[src/rtl/truth_table_sweeper_if.sv]
// Signal bundle between the sweeper and its environment (requester + device under characterisation).
// slave is the sweeper's view; master is the environment's view.
interface truth_table_sweeper_if;
  logic       start;
  logic       abort;
  logic [7:0] expected_code;
  logic [2:0] stim;
  logic       dut_out;
  logic       busy;
  logic       done;
  logic [7:0] table_code;
  logic       match;
  logic [7:0] mismatch_mask;

  modport master (
    output start, abort, expected_code, dut_out,
    input  stim, busy, done, table_code, match, mismatch_mask
  );

  modport slave (
    input  start, abort, expected_code, dut_out,
    output stim, busy, done, table_code, match, mismatch_mask
  );
endinterface

[src/rtl/truth_table_sweeper.sv]
// Walks a 3-input logic block through rows 000..111, samples its output after a settle
// window, builds the 8-bit truth-table code and compares it with an expected code.
module truth_table_sweeper #(
  parameter int SETTLE_CYCLES = 4,
  parameter int CNT_W         = 8
) (
  input  logic                 clk,
  input  logic                 rst_n,
  truth_table_sweeper_if.slave bus
);

  typedef enum logic {IDLE, DRIVE} state_e;

  localparam logic [CNT_W-1:0] SETTLE_LAST = CNT_W'(SETTLE_CYCLES);

  state_e           state_q, state_d;
  logic [2:0]       idx_q, idx_d;
  logic [CNT_W-1:0] cnt_q, cnt_d;
  logic [7:0]       acc_q, acc_d;
  logic [7:0]       exp_q, exp_d;
  logic [2:0]       stim_q, stim_d;
  logic             done_q, done_d;
  logic [7:0]       code_q, code_d;
  logic             match_q, match_d;
  logic [7:0]       mask_q, mask_d;
  logic [7:0]       acc_sample;

  always_ff @(posedge clk or negedge rst_n) begin
    if (!rst_n) begin
      state_q <= IDLE;
      idx_q   <= '0;
      cnt_q   <= '0;
      acc_q   <= '0;
      exp_q   <= '0;
      stim_q  <= '0;
      done_q  <= 1'b0;
      code_q  <= '0;
      match_q <= 1'b0;
      mask_q  <= '0;
    end else begin
      state_q <= state_d;
      idx_q   <= idx_d;
      cnt_q   <= cnt_d;
      acc_q   <= acc_d;
      exp_q   <= exp_d;
      stim_q  <= stim_d;
      done_q  <= done_d;
      code_q  <= code_d;
      match_q <= match_d;
      mask_q  <= mask_d;
    end
  end

  always_comb begin
    state_d = state_q;
    idx_d   = idx_q;
    cnt_d   = cnt_q;
    acc_d   = acc_q;
    exp_d   = exp_q;
    stim_d  = stim_q;
    done_d  = 1'b0;
    code_d  = code_q;
    match_d = match_q;
    mask_d  = mask_q;

    // Row k lands in bit (7-k) so the code reads like the library module names.
    acc_sample                = acc_q;
    acc_sample[3'd7 - idx_q]  = bus.dut_out;

    case (state_q)
      IDLE: begin
        stim_d = '0;
        if (bus.start && !bus.abort) begin
          exp_d   = bus.expected_code;
          idx_d   = '0;
          cnt_d   = '0;
          acc_d   = '0;
          state_d = DRIVE;
        end
      end
      DRIVE: begin
        if (bus.abort) begin
          state_d = IDLE;
          stim_d  = '0;
        end else if (cnt_q != SETTLE_LAST) begin
          cnt_d = cnt_q + CNT_W'(1);
        end else begin
          acc_d = acc_sample;
          if (idx_q != 3'd7) begin
            idx_d  = idx_q + 3'd1;
            stim_d = idx_q + 3'd1;
            cnt_d  = '0;
          end else begin
            state_d = IDLE;
            stim_d  = '0;
            done_d  = 1'b1;
            code_d  = acc_sample;
            mask_d  = acc_sample ^ exp_q;
            match_d = (acc_sample == exp_q);
          end
        end
      end
      default: state_d = IDLE;
    endcase
  end

  assign bus.stim          = stim_q;
  assign bus.busy          = (state_q == DRIVE);
  assign bus.done          = done_q;
  assign bus.table_code    = code_q;
  assign bus.match         = match_q;
  assign bus.mismatch_mask = mask_q;

endmodule

[src/flat_wrapper.sv]
// flat-port wrapper written by rule: the top's interface ports become plain ports
module truth_table_sweeper_flat 
#(
  parameter int SETTLE_CYCLES = 4,
  parameter int CNT_W         = 8
)
  (clk, rst_n, bus_start, bus_abort, bus_expected_code, bus_dut_out, bus_stim, bus_busy, bus_done, bus_table_code, bus_match, bus_mismatch_mask);
  truth_table_sweeper_if bus_i ();
  input  logic clk;
  input  logic rst_n;
  input wire logic [$bits(bus_i.start)-1:0] bus_start;
  input wire logic [$bits(bus_i.abort)-1:0] bus_abort;
  input wire logic [$bits(bus_i.expected_code)-1:0] bus_expected_code;
  input wire logic [$bits(bus_i.dut_out)-1:0] bus_dut_out;
  output wire logic [$bits(bus_i.stim)-1:0] bus_stim;
  output wire logic [$bits(bus_i.busy)-1:0] bus_busy;
  output wire logic [$bits(bus_i.done)-1:0] bus_done;
  output wire logic [$bits(bus_i.table_code)-1:0] bus_table_code;
  output wire logic [$bits(bus_i.match)-1:0] bus_match;
  output wire logic [$bits(bus_i.mismatch_mask)-1:0] bus_mismatch_mask;
  assign bus_i.start = bus_start;
  assign bus_i.abort = bus_abort;
  assign bus_i.expected_code = bus_expected_code;
  assign bus_i.dut_out = bus_dut_out;
  assign bus_stim = bus_i.stim;
  assign bus_busy = bus_i.busy;
  assign bus_done = bus_i.done;
  assign bus_table_code = bus_i.table_code;
  assign bus_match = bus_i.match;
  assign bus_mismatch_mask = bus_i.mismatch_mask;
  truth_table_sweeper #(.SETTLE_CYCLES(SETTLE_CYCLES), .CNT_W(CNT_W)) u_core (.clk(clk), .rst_n(rst_n), .bus(bus_i));
endmodule
[config.mk]
export PLATFORM = ihp-sg13g2
export DESIGN_NAME = truth_table_sweeper_flat
export DESIGN_NICKNAME = d
export VERILOG_FILES = /design/src/rtl/truth_table_sweeper_if.sv /design/src/rtl/truth_table_sweeper.sv /design/src/flat_wrapper.sv
export SDC_FILE = /design/constraint.sdc
export NUM_CORES = 1
export LEC_CHECK = 0
export ABC_AREA = 1
export BUFFER_PORTS_ARGS = -buffer_cell sg13g2_buf_2
export CORE_ASPECT_RATIO = 0.5
export CORE_MARGIN = 35
export CORE_UTILIZATION = 50
export CTS_CLUSTER_DIAMETER = 100
export CTS_CLUSTER_SIZE = 6
export DETAILED_ROUTE_END_ITERATION = 10
export PLACE_DENSITY = 0.73
export SLEW_MARGIN = 20
export SYNTH_ARGS = -nofsm -noshare
export SYNTH_HDL_FRONTEND = slang
export SYNTH_SLANG_ARGS = --single-unit
export TNS_END_PERCENT = 20
[constraint.sdc]
create_clock -name clk -period 1.8 [get_ports clk]
set_clock_uncertainty 0.2 [all_clocks]
set_input_delay 0.36 -clock clk [delete_from_list [all_inputs] [get_ports clk]]
set_output_delay 0.36 -clock clk [all_outputs]
set_load 0.05 [all_outputs]
* Word level (Yosys, flattened, before mapping)
Index checks and enable logic that the tools add are counted.
** Storage, ports and cells
- Bits in registers :: 49
- Latch bits :: 0
- Bits in writable memories :: 0
- Memory bits (read-only) :: 0
- Input port bits :: 13
- Output and inout port bits :: 22
- Word-level logic and storage cells :: 66
- Memories kept :: 0
** Operators by class
- $add $sub $neg :: 3
- $mul :: 0
- Div/mod/pow operators :: 0
- Magnitude comparators :: 2
- Eq/ne operators :: 9
- Shifts and indexed selects :: 0
- Multiplexer cells :: 29
- Bitwise operators :: 5
- Reduce and logical (&&, ||, !) cells :: 8
** Operators with widths (count)
- two-way mux 8 bit :: 6
- one-hot mux 8 bit (2 select lines) :: 2
- two-way mux 3 bit :: 7
- one-hot mux 3 bit (2 select lines) :: 2
- two-way mux 1 bit :: 9
- inequality test 3 bit, second input constant :: 3
- adder 8 x 1 -> 8 bit, second input constant :: 1
- bitwise mux 8 bit :: 1
- equality test 8 bit :: 1
- inequality test 8 x 3 -> 1 bit, second input constant :: 1
- AND reduction 4 bit :: 2
- XOR 8 bit :: 1
- inequality test 2 bit, second input constant :: 3
- AND reduction 3 bit :: 2
- < comparator 3 x 4 -> 1 bit, second input constant :: 1
- NOT 1 bit :: 4
- adder 3 x 1 -> 3 bit, second input constant :: 1
- demux 1 bit (select 3 bit) :: 1
- >= comparator 3 x 1 -> 1 bit, second input constant :: 1
- subtractor 3 bit, first input constant :: 1
- logical AND 1 bit :: 2
- inequality test 2 x 1 -> 1 bit, second input constant :: 1
- one-hot mux 1 bit (2 select lines) :: 1
- AND reduction 2 bit :: 1
- zero test 1 bit :: 1

* Longest topological paths before layout
Gate-level depths: netlist (run 1).
- Depth after elaboration :: 9
- Depth in mapped cells :: 11
- Mapped depth without buffers :: 10

* Least setup slack after synthesis (run 1)
OpenSTA, ideal clock, no wires.
- Path kind :: reg2reg
- Start :: reg u_core.state_q (netlist: u_core.bus.busy)
- End :: reg u_core.cnt_q[4]
- Library setup time :: 122 ps
- Data arrival time :: 1060 ps
- Data required time :: 1478 ps
- Setup slack :: 418 ps
- Cell stages (with the launch flop) :: 8
- Buffers on the path :: 1
- Period minus slack after synthesis :: 1382 ps
- Path through :: dfrbpq_1 buf_8 inv_1 a21oi_1 nand2_1 nor2b_1 a21oi_1 nor2b_1
** Between the ends
- Longest elaborated chain between the ends :: 3
- Elaborated cells on any way between the ends :: 6
- Classes of those cells :: 3 x eq/ne; 1 x mux; 1 x bitwise; 1 x reduce/logical
** RTL lines
- start, declared :: line truth_table_sweeper.sv:16 : state_e state_q, state_d;
- start signal, assigned :: line truth_table_sweeper.sv:41 : state_q <= state_d;
- NOT 1 bit (no line)
- inequality test 2 x 1 -> 1 bit (no line)
- AND reduction 3 bit (no line)
- end signal, assigned :: line truth_table_sweeper.sv:43 : cnt_q <= cnt_d;
- end, declared :: line truth_table_sweeper.sv:18 : logic [CNT_W-1:0] cnt_q, cnt_d;
Parallel ways exist; a longest one is shown, timed or not.
A chain may end at the register's enable or synchronous reset.

* Worst setup path after layout (run 1)
- Start :: reg u_core.idx_q[0]
- End :: reg u_core.mask_q[7] (netlist: u_core.bus.mismatch_mask[7])
** Between the ends
- Longest elaborated chain between the ends :: 7
- Elaborated cells on any way between the ends :: 11
- Classes of those cells :: 1 x add/sub; 2 x order compare; 1 x eq/ne; 3 x mux; 2 x bitwise; 2 x reduce/logical
** RTL lines
- start, declared :: line truth_table_sweeper.sv:17 : logic [2:0] idx_q, idx_d;
- start signal, assigned :: line truth_table_sweeper.sv:42 : idx_q <= idx_d;
- subtractor 3 bit :: line truth_table_sweeper.sv:68 : acc_sample[3'd7 - idx_q] = bus.dut_out;
- < comparator 3 x 4 -> 1 bit (implied by the code) or >= comparator 3 x 1 -> 1 bit (tied branches) :: line truth_table_sweeper.sv:68
- logical AND 1 bit (implied by the code) :: line truth_table_sweeper.sv:68
- two-way mux 1 bit (implied by the code) :: line truth_table_sweeper.sv:68
- demux 1 bit (select 3 bit) :: line truth_table_sweeper.sv:68
- bitwise mux 8 bit :: line truth_table_sweeper.sv:68
- XOR 8 bit :: line truth_table_sweeper.sv:98 : mask_d = acc_sample ^ exp_q;
- end signal, assigned :: line truth_table_sweeper.sv:50 : mask_q <= mask_d;
- end, declared :: line truth_table_sweeper.sv:25 : logic [7:0] mask_q, mask_d;
Parallel ways exist; a longest one is shown, timed or not.

==> results of run 1 <==
sequential cells by signal, indices dropped and copies added, names as in the netlist:
register and flops:
u_core.acc_q 8, u_core.cnt_q 8, u_core.bus.mismatch_mask 8, u_core.bus.table_code 8
u_core.bus.done 1, u_core.idx_q 3, u_core.exp_q 8, u_core.bus.match 1
u_core.bus.busy 1, u_core.bus.stim 3
power groups by stage:
| stage | Sequential, mW | Clock, mW | Combinational, mW |
|---|---|---|---|
| 3_3_place_gp | 1.64 | 0 | 0.338 |
| 2_1_floorplan | 1.67 | 0 | 0.221 |
| 5_1_grt | 1.63 | 0.494 | 0.387 |
| 3_5_place_dp | 1.64 | 0 | 0.343 |
| 4_1_cts | 1.62 | 0.453 | 0.345 |
| 6_report | 1.62 | 0.438 | 0.342 |
final timing paths:
path | to | startpoint | slack (ps)
max | u_core.bus.mismatch_mask[7] | u_core.idx_q[0] | 330
min | u_core.exp_q[0] | bus_expected_code[0] | 90
max reg2reg | u_core.bus.mismatch_mask[7] | u_core.idx_q[0] | 330
min reg2reg | u_core.cnt_q[2] | u_core.cnt_q[2] | 90
max in group asynchronous | u_core.idx_q[0] | rst_n | 810
min in group asynchronous | u_core.exp_q[2] | rst_n | 150
logic make-up (layout without fill, tap and decap cells):
logic type,after synthesis,in the layout
and+or+nand+nor,134,134
AOI/OAI and AO/OA,51,51
DFF,49,49
buffers and inverters,42,107
xor gates and xnor gates,1,1
per-stage QoR:
step | std cells | power [mW] | hold slack, ps
final | 342 | 2.40 | 87.6
after global routing | 342 | 2.51 | 64.9
after CTS | 342 | 2.42 | 75.7
after detailed placement | 326 | 1.98 | 76.9
after global placement | 326 | 1.98 | 76.7
after floorplan | 277 | 1.89 | 64.4
cells in the final DEF, fill, tap and decap left out:
| cell type | n |
|---|---|
| buf_1 | 22 |
| buf_4 | 9 |
| nand2_1 | 62 |
| buf_8 | 1 |
| nor2_2 | 3 |
| dfrbpq_1 | 49 |
| nand3_1 | 19 |
| a21oi_1 | 24 |
| inv_2 | 1 |
| buf_2 | 34 |
| o21ai_1 | 27 |
| nand4_1 | 5 |
| nor2_1 | 33 |
| nor2b_1 | 4 |
| nor3_1 | 1 |
| nand2b_1 | 3 |
| nand2_2 | 2 |
| inv_1 | 40 |
| nand3b_1 | 1 |
| xnor2_1 | 1 |
| nor3_2 | 1 |
layout make-up:
type | instances | area (µm²) | share of cell area, %
clock buffer | 9 | 131 | 2.72
clock inverter | 7 | 38.1 | 0.794
inverter | 34 | 187 | 3.90
multi-input combinational | 186 | 1550 | 32.3
sequential | 49 | 2400 | 50.0
timing repair buffer | 57 | 492 | 10.2
worst max-delay path, cell delays in order (launching register included):
cell	delay, ps
dfrbpq_1	210
nand3_1	140
nor2_2	100
nand2_1	100
nor2_2	200
buf_8	140
buf_1	120
nor2_1	60
a21oi_1	70
per-layer routing:
layer	track usage, %	vias to the layer above	wire [µm]
Metal1	-	1057	-
Metal5	0	-	0
Metal4	0	0	186
Metal3	7.21	30	3920
Metal2	9.55	845	3990
==> metrics, run 1 <==
Compound-Gate Fraction of Synth Area 10.8%; maxcap violations 0; WL per Instance 23.7 µm; Post-synth top cells 62 x nand2_1, 49 x dfrbpq_1, 33 x inv_1, 33 x nor2_1, 27 x o21ai_1; DR pass1 iterations 4; Cell Int Power 1.89 mW; post-synthesis mux area share 0%; Syn Inst Count 277; fmax 680 MHz; Post-synth top flop dfrbpq_1; Pwr Density 500 mW/mm²; vias in the first global route 1,958; Leak 212 nW; fillers 441; Total Nets Final 350; worst-path fanout max 8; Longest Clk Path Bufs 2; Final TNS setup 0 ps; number of port buffers 34; CP endpoint kind flip-flop; simple-gate share of the synthesized area 25.1%; Tap Count 0; Required @ worst endpoint 1710 ps; max-fanout violation count 0; Max VDD drop 5.67 mV; design area 0.00480 mm²; Die Area 0.0271 mm²; Post CTS Setup Buffer Count 0; Max H-tree Level 3; Clk Latency, worst-skew pair 230 ps; pre-CTS setup slack 316 ps; Mean Syn Cell Area 15.4 µm²; antenna violations before repair 0; synthesis-stage register bit count 49; syn nets 290; Unique masters post-synth 20; Yosys top cell area share 56.3%; top-count cell post-synth nand2_1; Worst Hold Depth 3; Worst slew margin 89.8%; Chip Width 201 µm; CP Class flip-flop to flip-flop; status complete, no violations; Net Sw Frac 21.3%; synthesis-to-finish area growth 12.5%; CTS clk-pin slew, worst paths 50 ps; Clock Root Buffer buf_4; Final Max Tran Viols 0; core area 0.00790 mm²; post-layout min period 1470 ps; Post-Synthesis Cell Area 0.00427 mm²; cells on worst reg2reg path 8; Setup crit start kind flip-flop; pin count of the biggest net entering global routing 9; GR Overflow Total 0; DP Area 0.00463 mm²; Psw 511 µW; # diodes 0; initial DRC count 92; power share of the sequential group 67.5%; register area share after synthesis 56.3%; IO Count 35; Num CTS Buffers 9; Cell Rows 16; top post-synthesis cells by area dfrbpq_1 56%, nand2_1 11%, o21ai_1 5.7%; Critical Path AT 1380 ps; Vias 1,932; GPL Wtd Cong 0.508; wirelength, routed 8.10 mm; RSZ-0062 raised after global routing false; Post-DP HPWL 6.49 mm; DR DRC count 0; post-CTS sizing 0; final worst-path cycle share 81.7%; cts hold-fix bufs 0; clock sink count 49; final core utilization 60.8%; largest family of logic cells by synthesized area simple AND/OR/NAND/NOR gates; first-pass GRT wire length 12.5 mm; post-synth top area cell dfrbpq_1; share of post-route cells with drive strength above 1 14.9%; worst setup margin 329 ps; Combinational Power Share 14.2%; Synth warnings 1; CTS tree done; Starting Density 54.0%; Clk network pwr share 18.3%; worst min path class input pin to flip-flop; final hold vios 0; count of final setup violators 0; Worst Tran Pin Value 255 ps; xor/xnor share of the synthesized area 0.340%; Total GRT Usage 4.13%; antenna-violating nets left 0; Die Y 135 µm; Via density 5.65
Power figures use the tool's default switching activity.
==> run 2: changes to the inputs <==
--- a/config.mk
+++ b/config.mk
@@ -5,7 +5,7 @@
 export SDC_FILE = /design/constraint.sdc
 export NUM_CORES = 1
 export LEC_CHECK = 0
-export ABC_AREA = 1
+export ABC_AREA = 0
 export BUFFER_PORTS_ARGS = -buffer_cell sg13g2_buf_2
 export CORE_ASPECT_RATIO = 0.5
 export CORE_MARGIN = 35
==> constraint.sdc (replaced) <==
create_clock -name clk -period 1.4 [get_ports clk]
set_clock_uncertainty 0.2 [all_clocks]
set_input_delay 0.28 -clock clk [delete_from_list [all_inputs] [get_ports clk]]
set_output_delay 0.28 -clock clk [all_outputs]
set_load 0.05 [all_outputs]
==> metrics, run 2 <==
syn nets 247; Clk Latency, worst-skew pair 240 ps; status complete, but fails checks; Syn Inst Count 234; Longest Clk Path Bufs 2; Clock Root Buffer buf_4; Worst slew margin 91.0%; Total GRT Usage 4.53%; count of final setup violators 24; Vias 2,086; pre-CTS setup slack -123 ps; Worst Tran Pin Value 226 ps; Tap Count 0; Required @ worst endpoint 1290 ps; clock sink count 49; post-synth top area cell dfrbpq_1; Cell Rows 16; commonest non-fill, non-tap cell in the layout buf_1; CP Class flip-flop to flip-flop; busiest layer in global routing Metal2; Post-synth top flop dfrbpq_1; area of the multi-input gates 0.00180 mm²; Storage cell area 0.00240 mm²; Setup crit start kind flip-flop; grt Metal2 use 11.3%; crit path from u_core.cnt_q[4]; final worst-path cycle share 105%; Pwr Density 557 mW/mm²; launching point of the worst reg2reg path u_core.cnt_q[4]; pin count of the biggest net entering global routing 9; design area 0.00546 mm²; Via density 5.94; Chip Width 202 µm; hold slack 34.2 ps; CP endpoint kind flip-flop; CTS clk-pin slew, worst paths 50 ps; failing checks negative setup slack; antenna violations before repair 0; Metal3 usage 7.22%; Post-DP HPWL 7.34 mm; worst-path fanout max 6; initial DRC count 101; DR DRC count 0; Critical Path AT 1360 ps; # diodes 0; Synth warnings 1; top-count cell post-synth dfrbpq_1; synthesis-stage register bit count 49; fmax 683 MHz; cts hold-fix bufs 0; share of post-route cells with drive strength above 1 23.4%; Num CTS Buffers 9; post-route insts no fill 351; vias in the first global route 2,094; top post-synthesis cells by area dfrbpq_1 56%, mux2_1 8.8%, o21ai_1 7.6%; Mean Syn Cell Area 18.5 µm²; number of port buffers 34; Max VDD drop 6.03 mV; Unique masters post-synth 28; placed cells 324; Die Area 0.0274 mm²; DR pass1 iterations 4; Yosys top cell area share 55.5%; min-delay src bus_expected_code[4]; worst setup margin -64.3 ps; antenna-violating nets left 0; fillers 377; Die Y 136 µm; worst min path class input pin to flip-flop; GR Overflow Total 0; max-fanout violation count 0; RSZ-0062 raised after global routing true; CTS tree done; DP Area 0.00507 mm²; final hold vios 0; GPL Wtd Cong 0.503; Max H-tree Level 3; maxcap violations 0; core area 0.00793 mm²; Total Nets Final 359; WL per Instance 26.0 µm; first-pass GRT wire length 14.1 mm; synthesis-to-finish area growth 26.4%; Starting Density 54.6%; Post-synth top cells 49 x dfrbpq_1, 36 x o21ai_1, 27 x nand2_1, 21 x mux2_1; wirelength, routed 9.12 mm; most frequent cells in the layout 56 x buf_1, 47 x dfrbpq_1, 44 x buf_2; Leak 187 nW; Final TNS setup -716 ps; grt Metal4 use 0%; Final Max Tran Viols 0; Post-Synthesis Cell Area 0.00432 mm²; IO Count 35; register area share after synthesis 55.5%; post-layout min period 1460 ps
-- run 2: cell types whose count changed in the layout (fill, tap and decap cells not counted), sizes merged, moves of 4 or more --
cell    before  now
inv         41   17
a21o         0    4
buf         66  120
mux2         0   21
a21oi       24    4
nor3         2    6
xor2         0    4
nand2       64   27
nor2        36   12
nor2b        4    8
o21ai       27   36
nand2b       3   12
nand3       19    6
xnor2        1    6
-- run 2: logic make-up (layout without fill, tap and decap cells) --
family	after synthesis	in the layout	share of synthesized area, %
xor+xnor	10	10	3.36
flops	49	49	55.5
simple gates	87	87	17.9
mux	21	21	8.81
compound gates	47	47	10.3
buf+inv	20	137	4.07
-- run 2: where the power goes --
group	internal [mW]	switching (mW)
sequential	2.01	0.0544
clock	0.252	0.314
combinational	0.209	0.211
total	2.47	0.579
-- run 2: stage by stage --
step / util [%] / power (mW)
detailed placement: 64.0 / 2.47
floorplan: - / 2.29
finish: 69.0 / 3.05
global route: 69.0 / 3.15
global placement: 63.9 / 2.45
CTS: 67.7 / 3.04
-- run 2: worst paths after layout --
path,to,slack (ps),cells after the start
worst min register to register,u_core.bus.mismatch_mask[6],90,2
worst max register to register,u_core.bus.match,-60,8
min in group asynchronous,u_core.bus.done,90,1
worst max-delay path,u_core.bus.match,-60,8
worst min-delay path,u_core.exp_q[4],30,2
max in group asynchronous,u_core.acc_q[6],610,3
-- run 2: critical path: stages, from the launching register on --
cell and delay (ps):
dfrbpq_1 180, or4_1 220, nor4_2 130, buf_1 110, nand4_1 100, buf_4 130, inv_2 30, nand4_1 110
o21ai_1 120
-- run 2: area by class of cell --
cell class | count | share of cell area [%]
clock buffers | 9 | 2.39
flip-flops and latches | 49 | 44.0
multi-input cells | 165 | 32.9
clock inverters | 7 | 0.697
inverters | 10 | 1.16
repair buffers | 111 | 18.8
-- run 2: layer usage --
layer | routed length, µm | vias to the layer above
Metal1 | - | 1081
Metal2 | 4760 | 956
Metal3 | 4110 | 49
Metal4 | 253 | 0
Metal5 | 0 | -
-- run 2: repair_timing --
item / in CTS / in global routing
pin swaps: 12 / 8
setup buffers: 8 / 3
gates resized for setup: 18 / 13
endpoints found under the setup margin: 23 / 41
endpoints found under the hold margin: 0 / 0
